===== src/rtl/ui_event_scheduler.sv =====
// ui_event_scheduler: merges one-cycle button pulses and handshaked network
// commands into one ordered event stream held in a first-word-fall-through
// queue, and tracks the incoming-call ringing state.
//
// Ports:
//   clk, reset                      clock, synchronous active-high reset
//   enter/up/down/left/right        one-cycle debounced button pulses
//   inc_valid, inc_command[2:0]     network command in; inc_ready is combinational
//   ev_valid, ev_code[3:0]          queue head out; ev_ready from consumer
//   ringing                         incoming call pending
//   dropped                         registered one-cycle pulse per cycle a button was lost
//
// Optional feature macro: UI_EVQ_RING_TIMEOUT_EN (missed-call timeout after
// RING_CYCLES cycles of ringing). When undefined, no timer is built.
module ui_event_scheduler #(
  parameter int          FIFO_DEPTH  = 4,
  parameter logic [26:0] RING_CYCLES = 27'd100_000_000
) (
  input  logic       clk,
  input  logic       reset,
  input  logic       enter,
  input  logic       up,
  input  logic       down,
  input  logic       left,
  input  logic       right,
  input  logic       inc_valid,
  input  logic [2:0] inc_command,
  output logic       inc_ready,
  output logic       ev_valid,
  output logic [3:0] ev_code,
  input  logic       ev_ready,
  output logic       ringing,
  output logic       dropped
);

  localparam int PW = (FIFO_DEPTH > 1) ? $clog2(FIFO_DEPTH) : 1;
  localparam int CW = PW + 1;

  localparam logic [2:0] CMD_RING   = 3'd1;
  localparam logic [2:0] CMD_CANCEL = 3'd2;
  localparam logic [3:0] EV_MISSED  = 4'h6;

  typedef enum logic {
    ST_IDLE    = 1'b0,
    ST_RINGING = 1'b1
  } ring_state_e;

  // Queue storage and pointers
  logic [3:0]    mem_q [FIFO_DEPTH];
  logic [PW-1:0] rd_ptr_q, rd_ptr_d;
  logic [PW-1:0] wr_ptr_q, wr_ptr_d;
  logic [CW-1:0] count_q, count_d;

  ring_state_e   state_q, state_d;
  logic          dropped_q, dropped_d;
  logic          miss_pend;

  logic [4:0]    btn_vec;
  logic          any_btn;
  logic          multi_btn;
  logic [3:0]    btn_code;
  logic          full;
  logic          inc_acc;
  logic          push;
  logic          push_btn;
  logic          push_miss;
  logic [3:0]    push_code;
  logic          pop;
  logic          answer;
  logic          cancel;
  logic          ring_acc;

  // Button decode: enter > up > down > left > right
  assign btn_vec   = {enter, up, down, left, right};
  assign any_btn   = |btn_vec;
  // More than one bit set: clearing the lowest set bit leaves something
  assign multi_btn = |(btn_vec & (btn_vec - 5'd1));

  always_comb begin
    btn_code = 4'h0;
    if (enter)      btn_code = 4'h1;
    else if (up)    btn_code = 4'h2;
    else if (down)  btn_code = 4'h3;
    else if (left)  btn_code = 4'h4;
    else if (right) btn_code = 4'h5;
  end

  // Full is judged on the registered count only; a same-cycle pop does not
  // free a slot for a push.
  assign full      = (count_q == CW'(FIFO_DEPTH));
  assign inc_ready = !reset && !full && !any_btn && !miss_pend;
  assign inc_acc   = inc_valid && inc_ready;
  assign ring_acc  = inc_acc && (inc_command == CMD_RING);
  assign cancel    = inc_acc && (inc_command == CMD_CANCEL);

  // Single write slot: pending missed call > button > network command
  always_comb begin
    push      = 1'b0;
    push_btn  = 1'b0;
    push_miss = 1'b0;
    push_code = 4'h0;
    if (!full) begin
      if (miss_pend) begin
        push      = 1'b1;
        push_miss = 1'b1;
        push_code = EV_MISSED;
      end else if (any_btn) begin
        push      = 1'b1;
        push_btn  = 1'b1;
        push_code = btn_code;
      end else if (inc_acc && (inc_command != 3'd0)) begin
        push      = 1'b1;
        push_code = {1'b1, inc_command};
      end
    end
  end

  assign answer    = push_btn && enter;
  // Losing buttons, or a winner that could not be written, count as a drop
  assign dropped_d = any_btn && (multi_btn || full || miss_pend);

  assign ev_valid = (count_q != '0);
  assign pop      = ev_valid && ev_ready;
  assign ev_code  = ev_valid ? mem_q[rd_ptr_q] : 4'h0;

  always_comb begin
    rd_ptr_d = rd_ptr_q;
    wr_ptr_d = wr_ptr_q;
    count_d  = count_q;
    if (push) wr_ptr_d = wr_ptr_q + PW'(1);
    if (pop)  rd_ptr_d = rd_ptr_q + PW'(1);
    if (push && !pop)      count_d = count_q + CW'(1);
    else if (pop && !push) count_d = count_q - CW'(1);
  end

  always_ff @(posedge clk) begin
    if (push) mem_q[wr_ptr_q] <= push_code;
  end

`ifdef UI_EVQ_RING_TIMEOUT_EN
  logic [26:0] timer_q, timer_d;
  logic        miss_q, miss_d;
  logic        miss_set;

  assign miss_pend = miss_q;

  always_comb begin
    state_d  = state_q;
    timer_d  = timer_q;
    miss_set = 1'b0;
    case (state_q)
      ST_IDLE: begin
        if (ring_acc) begin
          state_d = ST_RINGING;
          timer_d = RING_CYCLES - 27'd1;
        end
      end
      ST_RINGING: begin
        // Answer/cancel take precedence over an expiry in the same cycle
        if (ring_acc) begin
          timer_d = RING_CYCLES - 27'd1;
        end else if (answer || cancel) begin
          state_d = ST_IDLE;
        end else if (timer_q == 27'd0) begin
          state_d  = ST_IDLE;
          miss_set = 1'b1;
        end else begin
          timer_d = timer_q - 27'd1;
        end
      end
      default: state_d = ST_IDLE;
    endcase
  end

  always_comb begin
    miss_d = miss_q;
    if (push_miss) miss_d = 1'b0;
    if (miss_set)  miss_d = 1'b1;
  end

  always_ff @(posedge clk) begin
    if (reset) begin
      timer_q <= 27'd0;
      miss_q  <= 1'b0;
    end else begin
      timer_q <= timer_d;
      miss_q  <= miss_d;
    end
  end
`else
  assign miss_pend = 1'b0;

  always_comb begin
    state_d = state_q;
    case (state_q)
      ST_IDLE:    if (ring_acc) state_d = ST_RINGING;
      ST_RINGING: if (!ring_acc && (answer || cancel)) state_d = ST_IDLE;
      default:    state_d = ST_IDLE;
    endcase
  end
`endif

  always_ff @(posedge clk) begin
    if (reset) begin
      rd_ptr_q  <= '0;
      wr_ptr_q  <= '0;
      count_q   <= '0;
      state_q   <= ST_IDLE;
      dropped_q <= 1'b0;
    end else begin
      rd_ptr_q  <= rd_ptr_d;
      wr_ptr_q  <= wr_ptr_d;
      count_q   <= count_d;
      state_q   <= state_d;
      dropped_q <= dropped_d;
    end
  end

  assign ringing = (state_q == ST_RINGING);
  assign dropped = dropped_q;

endmodule


===== config.mk =====
export PLATFORM = ihp-sg13g2
export DESIGN_NAME = ui_event_scheduler
export DESIGN_NICKNAME = d
export VERILOG_FILES = /design/src/rtl/ui_event_scheduler.sv
export SDC_FILE = /design/constraint.sdc
export NUM_CORES = 1
export LEC_CHECK = 0
export ABC_AREA = 1
export BUFFER_PORTS_ARGS = -buffer_cell sg13g2_buf_2
export CORE_ASPECT_RATIO = 1.1
export CORE_UTILIZATION = 59
export CTS_BUF_LIST = sg13g2_buf_4 sg13g2_buf_8
export DETAILED_ROUTE_END_ITERATION = 8
export GPL_TIMING_DRIVEN = 1
export PLACE_DENSITY_LB_ADDON = 0.25
export SLEW_MARGIN = 15
export SYNTH_ARGS = -nofsm -noshare
export SYNTH_HDL_FRONTEND = slang
export SYNTH_SLANG_ARGS = --single-unit

===== constraint.sdc =====
create_clock -name clk -period 1.7 [get_ports clk]
set_input_delay 0.085 -clock clk [delete_from_list [all_inputs] [get_ports clk]]
set_output_delay 0.085 -clock clk [all_outputs]
set_load 0.02 [all_outputs]

Yosys cells after proc, flatten, opt, wreduce, memory -nomap -nowiden
Memories as Yosys holds them, arrays and structs flattened. A register that Yosys moved wholly into a read port is not among the register bits.
Cells that the tools add are included.

storage, ports and cells
  memories = 1
  RAM bits = 16
  register bits after elaboration = 9
  output and inout bits = 8
  logic and storage cells = 64

operators by class
  muxes and demuxes = 23
  bitwise logic cells = 2
  add/subtract/negate cells = 5
  equality and inequality tests = 3
  reduce and logical (&&, ||, !) cells = 25

memory list
  memory  depth  width  rd ports  clocked after Yosys merged registers in  write ports  RTL line  text
  mem_q   4      4      1         1                                        1            49        logic [3:0] mem_q [FIFO_DEPTH];

operators with widths
  kind                 number
  $mux 4               5
  $mux 3               6
  $logic_and 1x1->1    12
  $reduce_or 5->1      2
  $mux 1               9
  $logic_not 1->1      6
  $reduce_bool 3->1    2
  $and 5x5->5          1
  $sub 5x1->5 const B  1
  $add 2x1->2 const B  2
  $mux 2               2
  $add 3x1->3 const B  1
  $eq 3x1->1 const B   1
  $eq 3x2->1 const B   1
  $eq 3x3->1 const B   1
  $sub 3x1->3 const B  1
  $logic_or 1x1->1     2
  $pmux 1 s2           1
  $reduce_bool 2->1    1
  $not 1->1            1

Longest topological paths before layout
Gate-level depths: netlist (run 1).

  depth in word-level cells = 13
  mapped depth = 12
  mapped depth without buffers = 11

Worst setup path before layout (run 1)
OpenSTA, ideal clock, no wires.

  kind = register -> register
  start point = register count_q[0]
  end point = memory mem_q[3][0]
  required time = 1.576 ns
  arrival time = 1.169 ns
  clock period less this slack = 1.293 ns
  stages on the path, launching flop included = 12
  library setup time = 0.124 ns
  setup slack = 0.407 ns
  cells stage by stage = dfrbpq_1 -> nor2_2 -> nand2_2 -> nand2_1 -> nor2_2 -> nand3_1 -> nand2_2 -> nand2_2 -> nor2_2 -> nand2_2 -> nor2_1 -> a21oi_1

on the way
  word-level cells in the longest chain between the ends = 11

RTL lines
  what                              RTL line  text
  start: declaration                52        logic [CW-1:0] count_q, count_d;
  start signal: assignment          213       count_q <= count_d;
  $eq 3x3->1 *                      90        assign full = (count_q == CW'(FIFO_DEPTH));
  $logic_not 1->1 *                 --
  $logic_and 1x1->1 * (2 in a row)  91        assign inc_ready = !reset && !full && !any_btn && !miss_pend;
  net inc_ready                     28        output logic inc_ready,
  $logic_and 1x1->1 *               92        assign inc_acc = inc_valid && inc_ready;
  $logic_and 1x1->1 *               111       end else if (inc_acc && (inc_command != 3'd0)) begin
  $mux 1                            111
  $mux 1                            107       end else if (any_btn) begin
  $mux 1                            102       if (!full) begin
  $mux 1                            137       if (push) mem_q[wr_ptr_q] <= push_code;
  $mux 1 (not written as such)      137
  end: declaration                  49

Mark *: on every way through the listed nets, which the timed path passes. The rest lies on a longest branch.

Worst setup path in the final report (run 1)
  start point = register count_q[0]
  end point = memory mem_q[3][3]

on the way
  word-level cells in the longest chain between the ends = 11

RTL lines
  what                            RTL line
  $eq 3x3->1 *                    90
  $logic_not 1->1                 --
  $logic_and 1x1->1 (2 in a row)  91
  $logic_and 1x1->1               92
  $logic_and 1x1->1               111
  $mux 1                          111
  $mux 1                          107
  $mux 1                          102
  $mux 1                          137
  $mux 1 (not written as such)    137

Mark *: on every way between the ends. The rest lies on a longest branch, timed or not.

==> metrics.txt, run 1 <==
Non-Filler Instances 236; post-detailed-route wirelength per cell between 15 and 20 µm; Std-Cell Core Area ~4300 µm²; mux cell area share after synthesis 0; Synth Register Bits 27; worst slack, placed roughly 0.18 ns; drt first-iter violations roughly 110; post-synthesis simple-gate area fraction 0.2490; count of buffers added by post-CTS timing repair for setup 0; remaining max-slew budget at the tightest pin 0.8983; Mapped Cells 184; startpoint-to-endpoint class of the critical path reg -> reg; Worst Hold Launch reset; root cell of the clock tree buf_4; Leakage Power between 80 and 90 nW; synthesized area per cell approximately 14 µm²; f_max roughly 650 MHz; Final Critical Period roughly 1.5 ns; pwr/cell area between 600 and 700 nW/µm²; hpwl dp between 3000 and 4000 µm; height of the die around 100 µm; row cnt 18; wire length after detailed routing around 4500 µm; arrival time reported for the critical path endpoint roughly 1.6 ns; category of the worst setup path launch point flop; Tapcell Cnt 0; final worst clock skew 0.007675 ns; min-delay worst type in -> reg; slack of the worst reg-to-reg path 0.16 ns; Clock Tree Buf Depth 2; Critical Path RT around 1.8 ns; reg-to-reg critical path endpoint mem_q[3][3]; total routing resource utilization after global routing 0.06703; # nets final 249; transition at the pin with the smallest max-transition slack roughly 0.26 ns; worst setup slack after layout between 0.15 and 0.2 ns; biggest fanout along the worst timing path 8; initial antenna violation count 0; wire length of the first global-routing pass about 7400 µm; max-fanout violation count 0; dpl cells 229; pin count of the biggest net entering global routing 9; launching point of the worst reg2reg path count_q[0]; IO Count 20; post-route ant nets 0; quantity of hold-fixing buffers added after cts 0; clock tree sinks 27; floorplan die width between 90 and 100 µm; placer's final routability congestion estimate around 0.47; Skew-Pair Late Insertion Delay around 0.20 ns; Setup TNS 0 ns; Warnings, synthesis 1; Synth Cell Area 2616 µm²; Hold EP count_q[2]; xor-xnor portion of the synthesized cell area 0.005548; sequential share of the synthesized area 0.5055; CTS buffer count 5; count of vias placed by the detailed router around 1300; Final Power ~2.0 mW; fraction of final layout cells sized beyond drive strength 1 0.1568; number of violations of the max-capacitance limit 0; number of global-route vias before repair 1269; path depth of the worst reg2reg path 11; clock tree from TritonCTS built; Via-to-Cell Ratio 5.496; max-slew violation count 0; Final Setup Violations 0; largest family of logic cells by synthesized area simple AND/OR/NAND/NOR gates; area of the die approximately 10000 µm²; Antenna Cells 0; H-tree lvl count 2; starting density of the core 0.6115; clock transition at the registers of the reported paths about 0.050 ns; RSZ-0062 raised after global routing false; status complete, no violations; Worst IR Drop VDD 0.002669 V; P&R area growth vs syn 16.99%; type of destination of the critical path flop; DRC violation count after routing 0; cell depth of the worst min-delay path 4; gr ovfl total 0; Port Buf Inserts 19; number of gates resized after CTS 0; total count of hold-check failures in the final report 0; Cell variety after synth 24; Pre-antenna DRT Iters 4; share of the clock period used by the worst path after layout 0.9038; area fraction in compound gates after synthesis 0.1664
## placed cells by master (no fill, tap or decap), types with 3 or more instances in the layout
master,Yosys,routed
tiehi,1,27
nand3_1,9,9
buf_4,1,6
nor2_1,15,15
buf_2,1,19
nor2b_1,3,3
nor2_2,5,5
inv_1,27,28
o21ai_1,23,23
nor3_1,6,6
nand2_2,4,4
a21oi_1,22,22
nand2b_1,3,3
nand2_1,28,28
dfrbpq_1,27,27
buf_1,1,3
## how the worst max path moves through the flow
| stage | startpoint | slack, ns | to |
|---|---|---|---|
| floorplan | count_q[0] | 0.41 | mem_q[3][0] |
| global placement | count_q[0] | 0.30 | mem_q[3][0] |
| detailed placement | down | 0.18 | mem_q[2][1] |
| CTS | count_q[0] | 0.17 | mem_q[2][1] |
| global route | count_q[0] | 0.02 | mem_q[3][3] |
| finish | count_q[0] | 0.16 | mem_q[3][3] |
## Yosys cell counts
| cell type | number | area, µm² |
|---|---|---|
| buf_4 | 1 | 14.52 |
| nand2b_2 | 1 | 14.52 |
| xnor2_1 | 1 | 14.52 |
| nand4_1 | 1 | 10.89 |
| inv_2 | 1 | 7.258 |
| nor3_2 | 1 | 16.33 |
| nand3_1 | 9 | 81.65 |
| nand2b_1 | 3 | 27.22 |
| dfrbpq_1 | 27 | 1323 |
| tiehi | 1 | 7.258 |
| inv_1 | 27 | 147.0 |
| buf_2 | 1 | 9.072 |
| nand2_1 | 28 | 203.2 |
| a221oi_1 | 1 | 14.52 |
| o21ai_1 | 23 | 208.7 |
| nor2b_1 | 3 | 27.22 |
| a21o_1 | 1 | 12.70 |
| and2_1 | 1 | 9.072 |
| nand2_2 | 4 | 43.55 |
| nor2_1 | 15 | 108.9 |
| nor2_2 | 5 | 54.43 |
| buf_1 | 1 | 7.258 |
| nor3_1 | 6 | 54.43 |
| a21oi_1 | 22 | 199.6 |
## flip-flops by register name, summed over array words and instances, names as in the netlist, named ones only
signal / cells
mem_q: 16
count_q: 3
rd_ptr_q: 2
wr_ptr_q: 2
dropped: 1
ringing: 1
## through the flow
stage	util	hold slack, ns	area, µm²
2_1_floorplan	-	0.2341	2805
3_5_place_dp	0.6938	0.2843	2968
5_1_grt	0.7154	0.1145	3061
6_report	0.7154	0.1025	3061
3_3_place_gp	0.6938	0.2780	2968
4_1_cts	0.7120	0.1071	3046
## worst max-delay path, cell delays in order, from the launching register on
cell	delay [ns]
dfrbpq_1	0.22
nor2_2	0.07
nand2_2	0.07
nand2_1	0.07
nor2_2	0.09
nand3_1	0.24
nand2_2	0.09
nand2_2	0.09
nor2_2	0.12
nand2_2	0.07
buf_1	0.15
o21ai_1	0.12
## cell families after synthesis
logic type / count (synthesis)
compound gates: 47
xor+xnor: 1
buf+inv: 31
flops: 27
other cells: 1
simple gates: 77
## per-layer routing
| layer | global-route usage | vias to the layer above | wire length (µm) |
|---|---|---|---|
| Metal1 | - | 696 | - |
| Metal3 | 0.08551 | 33 | 1629 |
| Metal4 | 0 | 0 | 193 |
| Metal5 | 0 | - | 0 |
| Metal2 | 0.1969 | 568 | 2717 |
## area by class of cell
class / instances / area (µm²)
clock inverter: 1 / 5.443
inverter: 28 / 154.2
multi-input combinational: 125 / 1101
sequential: 27 / 1323
timing repair buffer: 23 / 208.7
fill: 216 / 1217
tie: 27 / 196.0
clock buffer: 5 / 72.58
## power breakdown
group	internal, mW	switching (mW)
logic	0.200	0.342
registers	1.11	0.0759
clock network	0.111	0.131
Note: power is estimated with default switching activity, not from simulation.
==> inputs of run 2 (changes only) <==
- ABC_AREA: 1 -> unset
==> metrics.txt, run 2 <==
status complete, no violations; f_max 812.0 MHz (+25%); height of the die 104.6 µm (-0.23%); count of buffers added by post-CTS timing repair for setup 0 (unchanged); pin count of the biggest net entering global routing 9 (unchanged); number of global-route vias before repair 1142 (-10%); Skew-Pair Late Insertion Delay 0.19 ns (about the same); most numerous cell in the Yosys netlist dfrbpq_1; initial antenna violation count 0 (unchanged); number of violations of the max-capacitance limit 0 (unchanged); launching instance or port of the critical path count_q[0]; max-slew violation count 0 (unchanged); post-detailed-route wirelength per cell 23.03 µm (+20%); Pre-antenna DRT Iters 4 (unchanged); arrival time reported for the critical path endpoint 1.31 ns (-0.28 ns); Std-Cell Core Area 4278 µm² (unchanged); Setup TNS 0 ns (unchanged); Antenna Cells 0 (unchanged); drt first-iter violations 102 (-5.6%); Final Setup Violations 0 (unchanged); family of cells with the greatest summed delay on the critical path simple AND/OR/NAND/NOR gates; IO Count 20 (unchanged); Tapcell Cnt 0 (unchanged); biggest fanout along the worst timing path 8 (unchanged); largest cells by area after synthesis dfrbpq_1 (51%), mux2_1 (11%), mux4_1 (5.9%), a21oi_1 (3.8%), nor2_1 (3.1%); Worst IR Drop VDD 0.002888 V (+8.2%); final worst clock skew 0.004194 ns (-0.003481 ns); clock tree from TritonCTS built; quantity of hold-fixing buffers added after cts 0 (unchanged); number of gates resized after CTS 0 (unchanged); DRC violation count after routing 0 (unchanged); max-fanout violation count 0 (unchanged); placer's final routability congestion estimate 0.5186 (+9.9%); sequential share of the synthesized area 0.5091 (+0.003538); synthesized area per cell 19.68 µm² (+38%); startpoint-to-endpoint class of the critical path reg -> reg; library cell occupying the most area in the post-synthesis netlist dfrbpq_1; utilization of the core after routing 0.7023 (-0.01315); Buf/Inv on CP 0 (-1); remaining max-slew budget at the tightest pin 0.8452 (-0.05307); Final Power 1.455 mW (-26%); Cell variety after synth 32 (+33%); pwr/cell area 484.2 nW/µm² (-25%); Synth Cell Area 2598 µm² (-0.69%); area share of the largest cell type after synthesis 0.5091 (+0.003538); total routing resource utilization after global routing 0.06344 (-0.003583); Worst Hold Launch reset; min-delay worst type in -> reg; Warnings, synthesis 1 (unchanged); row cnt 18 (unchanged); routed length on Metal2 2355 µm (-13%); count of vias placed by the detailed router 1064 (-18%); hpwl dp 3416 µm (-8.9%); total count of hold-check failures in the final report 0 (unchanged); number of flip-flops in the largest register 16 (unchanged); clock transition at the registers of the reported paths 0.05 ns (about the same); RSZ-0062 raised after global routing false; cell-by-cell listing of the critical path nor2_2, and2_1, a21oi_2, nand3b_1, mux2_1; transition at the pin with the smallest max-transition slack 0.3881 ns (+0.1331 ns); worst-path cell with the longest stage delay nand3b_1; wire length on Metal3 1657 µm (+1.7%); Port Buf Inserts 19 (unchanged); Critical Path RT 1.77 ns (about the same); CTS buffer count 5 (unchanged); biggest regs mem_q: 16 flops, count_q: 3 flops; most frequently used flop master after synthesis dfrbpq_1; number of inserted filler cells in the final layout 202 (-6.5%); # nets final 193 (-22%); starting density of the core 0.6073 (-0.004241); clock tree sinks 27 (unchanged); floorplan die width 98.27 µm (-0.23%); Clock Tree Buf Depth 2 (unchanged); Post-synth top cells dfrbpq_1 (27), mux2_1 (16), a21oi_1 (11), nor2_1 (11), nand3_1 (8); area of the die 10280 µm² (-0.46%); register with the most flip-flops mem_q; fraction of final layout cells sized beyond drive strength 1 0.1611 (+0.004331); gr ovfl total 0 (unchanged); Final Critical Period 1.232 ns (-0.3049 ns); post-route ant nets 0 (unchanged); share of the clock period used by the worst path after layout 0.7245 (-0.1794); category of the worst setup path launch point flop; root cell of the clock tree buf_4; wire length after detailed routing 4146 µm (-8.7%); P&R area growth vs syn 15.64%; launching point of the worst reg2reg path count_q[0]; Leakage Power 95.11 nW (+8.1%); wire length of the first global-routing pass 7106 µm (-4.5%); H-tree lvl count 2 (unchanged); length of routed Metal4 wiring 134 µm (-31%); commonest non-fill, non-tap cells in the layout dfrbpq_1 (27), tiehi (27), buf_2 (19), mux2_1 (16); Crit path largest cell delay 0.30 ns (+0.06 ns); type of destination of the critical path flop; Mapped Cells 132 (-28%); Via-to-Cell Ratio 5.911 (+7.6%); Synth Register Bits 27 (unchanged)
run 2: logic make-up (layout without fill, tap and decap cells):
group	count (synthesis)	count (layout)	synth area share
AND/OR/NAND/NOR	47	47	0.1704
flip-flops	27	27	0.5091
AO/OA/AOI/OAI	23	23	0.09636
multiplexers	20	20	0.1704
buffers and inverters	10	32	0.02863
XOR/XNOR	4	4	0.02235
other	1	27	0.002793
run 2: worst paths after layout:
path | to | slack, ns | cells past startpoint
worst max register to register | mem_q[1][1] | 0.47 | 5
worst min-delay path | wr_ptr_q[1] | 0.07 | 2
worst max-delay path | mem_q[1][1] | 0.47 | 5
worst min register to register | mem_q[1][2] | 0.33 | 1
run 2: per-stage QoR:
step,std cells,cell area [µm²],worst slack [ns],hold WS [ns]
3_3_place_gp,174,2927,0.5288,0.2698
4_1_cts,180,3005,0.4751,0.06180
3_5_place_dp,174,2927,0.4954,0.2700
2_1_floorplan,158,2787,0.6700,0.1457
5_1_grt,180,3005,0.3535,0.06597
6_report,180,3005,0.4684,0.06732
run 2: layer usage:
layer   global-route usage  share of wire  up-vias
Metal5                   0              0        -
Metal4            0.001444          0.032        0
Metal3             0.09243           0.40       27
Metal2              0.1695           0.57      467
Metal1                   -              -      570
run 2: where the power goes:
group | switching (mW) | internal [mW] | total [mW]
clock | 0.129 | 0.111 | 0.239
combinational | 0.0875 | 0.115 | 0.202
sequential | 0.0427 | 0.970 | 1.01
run 2: cell type report:
type | count | area [µm²] | area share
repair buffers | 21 | 186.9 | 0.06220
inverters | 5 | 27.22 | 0.009058
flip-flops and latches | 27 | 1323 | 0.4402
multi-input cells | 94 | 1194 | 0.3973
clock inverters | 1 | 5.443 | 0.001812
clock buffers | 5 | 72.58 | 0.02415
tie cells | 27 | 196.0 | 0.06522
==> inputs of run 3 (changes only) <==
- ABC_AREA: unset -> 1
- CORE_UTILIZATION: 59 -> 53
- clock period: 1.7 -> 1.1 ns (I/O delays scaled with it)
==> metrics.txt, run 3 (synthesized netlist as in run 1, its figures left out) <==
gr ovfl total 0 (unchanged); transition at the pin with the smallest max-transition slack 0.1683 ns (-0.2198 ns); path depth of the worst reg2reg path 10 (+5); worst setup slack after layout -0.02765 ns (-0.4961 ns); final worst clock skew 0.008118 ns (+0.003923 ns); placer's final routability congestion estimate 0.4652 (-10%); slack of the worst reg-to-reg path -0.03 ns (-0.50 ns); area of the die 11090 µm² (+7.8%); Pre-antenna DRT Iters 4 (unchanged); H-tree lvl count 2 (unchanged); arrival time reported for the critical path endpoint 1.19 ns (-0.12 ns); utilization of the core after routing 0.7039 (+0.001610); min-delay worst type in -> reg; share of power burned in the clock network 0.120 (-0.045); initial antenna violation count 0 (unchanged); RSZ-0062 raised after global routing true; wire length on Metal3 1678 µm (+1.3%); dpl cells 253 (+45%); length of routed Metal4 wiring 57 µm (-57%); # nets final 276 (+43%); routed length on Metal2 2651 µm (+13%); number of flip-flops in the largest register 16 (unchanged); Worst IR Drop VDD 0.005045 V (+75%); fraction of final layout cells sized beyond drive strength 1 0.2415 (+0.08040); type of destination of the critical path flop; internal power summed over all cells 2.310 mW (+93%); Non-Filler Instances 265 (+47%); number of global-route vias before repair 1344 (+18%); category of the worst setup path launch point flop; Std-Cell Core Area 4792 µm² (+12%); hold slack 0.08607 ns (+0.01875 ns); post-route ant nets 0 (unchanged); Critical Path RT 1.16 ns (-0.61 ns); wire length of the first global-routing pass 7473 µm (+5.2%); number of violations of the max-capacitance limit 0 (unchanged); IO Count 20 (unchanged); Skew-Pair Late Insertion Delay 0.20 ns (about the same); root cell of the clock tree buf_4; startpoint-to-endpoint class of the critical path reg -> reg; Setup crit end mem_q[1][2]; launching instance or port of the critical path count_q[0]; remaining max-slew budget at the tightest pin 0.9329 (+0.08767); most common cell after layout, fill and taps aside inv_1; reg-to-reg critical path endpoint mem_q[1][2]; Clock Tree Buf Depth 2 (unchanged); total count of hold-check failures in the final report 0 (unchanged); violations in the final reports negative setup slack; share of total power in combinational logic 0.310 (+0.171); pwr/cell area 949.8 nW/µm² (+96%); Antenna Cells 0 (unchanged); biggest fanout along the worst timing path 8 (unchanged); Final Setup Violations 4 (+4); Post-DP Area 3193 µm² (+9.1%); commonest non-fill, non-tap cells in the layout inv_1 (28), tiehi (27), dfrbpq_1 (25), buf_1 (24); share of the clock period used by the worst path after layout 1.025 (+0.3007); register with the most flip-flops mem_q; height of the die 108.7 µm (+3.9%); biggest regs mem_q: 16 flops, count_q: 3 flops; count of vias placed by the detailed router 1295 (+22%); clock transition at the registers of the reported paths 0.05 ns (about the same); Switching Fraction 0.2790 (+0.1010); fraction of power consumed by sequential logic 0.570 (-0.126); DRC violation count after routing 0 (unchanged); launching point of the worst reg2reg path count_q[0]; Final Critical Period 1.128 ns (-0.1039 ns); post-detailed-route wirelength per cell 16.55 µm (-28%); clock tree sinks 27 (unchanged); Final Instance Area 3373 µm² (+12%); Leakage Power 100.1 nW (+5.3%); total routing resource utilization after global routing 0.05956 (-0.003886); max-fanout violation count 0 (unchanged); f_max 886.8 MHz (+9.2%); floorplan die width 102.0 µm (+3.8%); clock tree from TritonCTS built; Via-to-Cell Ratio 4.887 (-17%); row cnt 19 (+1); pin count of the biggest net entering global routing 9 (unchanged); worst slack, placed -0.07500 ns (-0.5704 ns); CTS buffer count 5 (unchanged); starting density of the core 0.5460 (-0.06129); drt first-iter violations 39 (-62%); Tapcell Cnt 0 (unchanged); max-slew violation count 0 (unchanged); status finished with violations; Switching Power 893.7 µW (+250%); P&R area growth vs syn 28.92%; Port Buf Inserts 19 (unchanged); quantity of hold-fixing buffers added after cts 0 (unchanged); hpwl dp 3554 µm (+4.0%); wire length after detailed routing 4387 µm (+5.8%)
==> run 3: cell types whose count changed in the layout (fill, tap and decap cells not counted), moves of 13 or more <==
cell     delta
nand2_2    +13
o21ai_1    +21
mux2_1     -16
buf_1      +22
nand2_1    +18
inv_1      +22
==> run 3: worst min-delay path by stage <==
stage                     start     endpoint  slack (ns)  cells past startpoint
detailed placement  mem_q[2][2]  mem_q[2][2]        0.28                      2
floorplan                 reset   count_q[1]        0.20                      2
global placement    mem_q[1][3]  mem_q[1][3]        0.28                      2
global route              reset      ringing        0.09                      4
CTS                       reset      ringing        0.09                      4
finish                    reset   count_q[2]        0.09                      4
==> run 3: worst max-delay path, cell delays in order, from the launching register on <==
cell,delay (ns)
dfrbpq_2,0.20
nor2_2,0.04
nand2_2,0.04
nand2_2,0.05
nor2_2,0.06
nand3_1,0.12
nand2_2,0.06
nand2_2,0.08
nor2_2,0.10
nand2b_2,0.14
o21ai_1,0.12
==> run 3: area by class of cell <==
| type | count | area, µm² |
|---|---|---|
| Fill cell | 267 | 1419 |
| Sequential cell | 27 | 1326 |
| Multi-Input combinational cell | 125 | 1168 |
| Timing Repair Buffer | 50 | 435.5 |
| Tie cell | 27 | 196.0 |
| Inverter | 28 | 157.9 |
| Clock buffer | 5 | 72.58 |
| Clock inverter | 3 | 16.33 |
==> run 3: per-stage QoR <==
stage	setup TNS [ns]	total power, mW
after floorplan	-2.753	2.416
after global placement	0	2.749
after detailed placement	-0.7651	2.771
after CTS	-0.05218	3.167
after global routing	-2.118	3.409
final	-0.05932	3.204
==> run 3: power groups by stage <==
stage                     clock [mW]  sequential (mW)  combinational (mW)
after global placement             0             1.84               0.908
after CTS                      0.399             1.82               0.945
after global routing           0.434             1.85                1.13
after detailed placement           0             1.85               0.924
after floorplan                    0             1.82               0.592
final                          0.384             1.83               0.995
==> run 3: metal layers <==
metal   share of wire  GRT usage
Metal5              0          0
Metal4          0.013          0
Metal3           0.38    0.08491
Metal2           0.60     0.1643
==> run 3: repair_timing <==
item	4_1_cts	5_1_grt
resized for setup	0	17
pin swaps	5	4
endpoints found under the setup margin	18	30
setup buffers	4	1
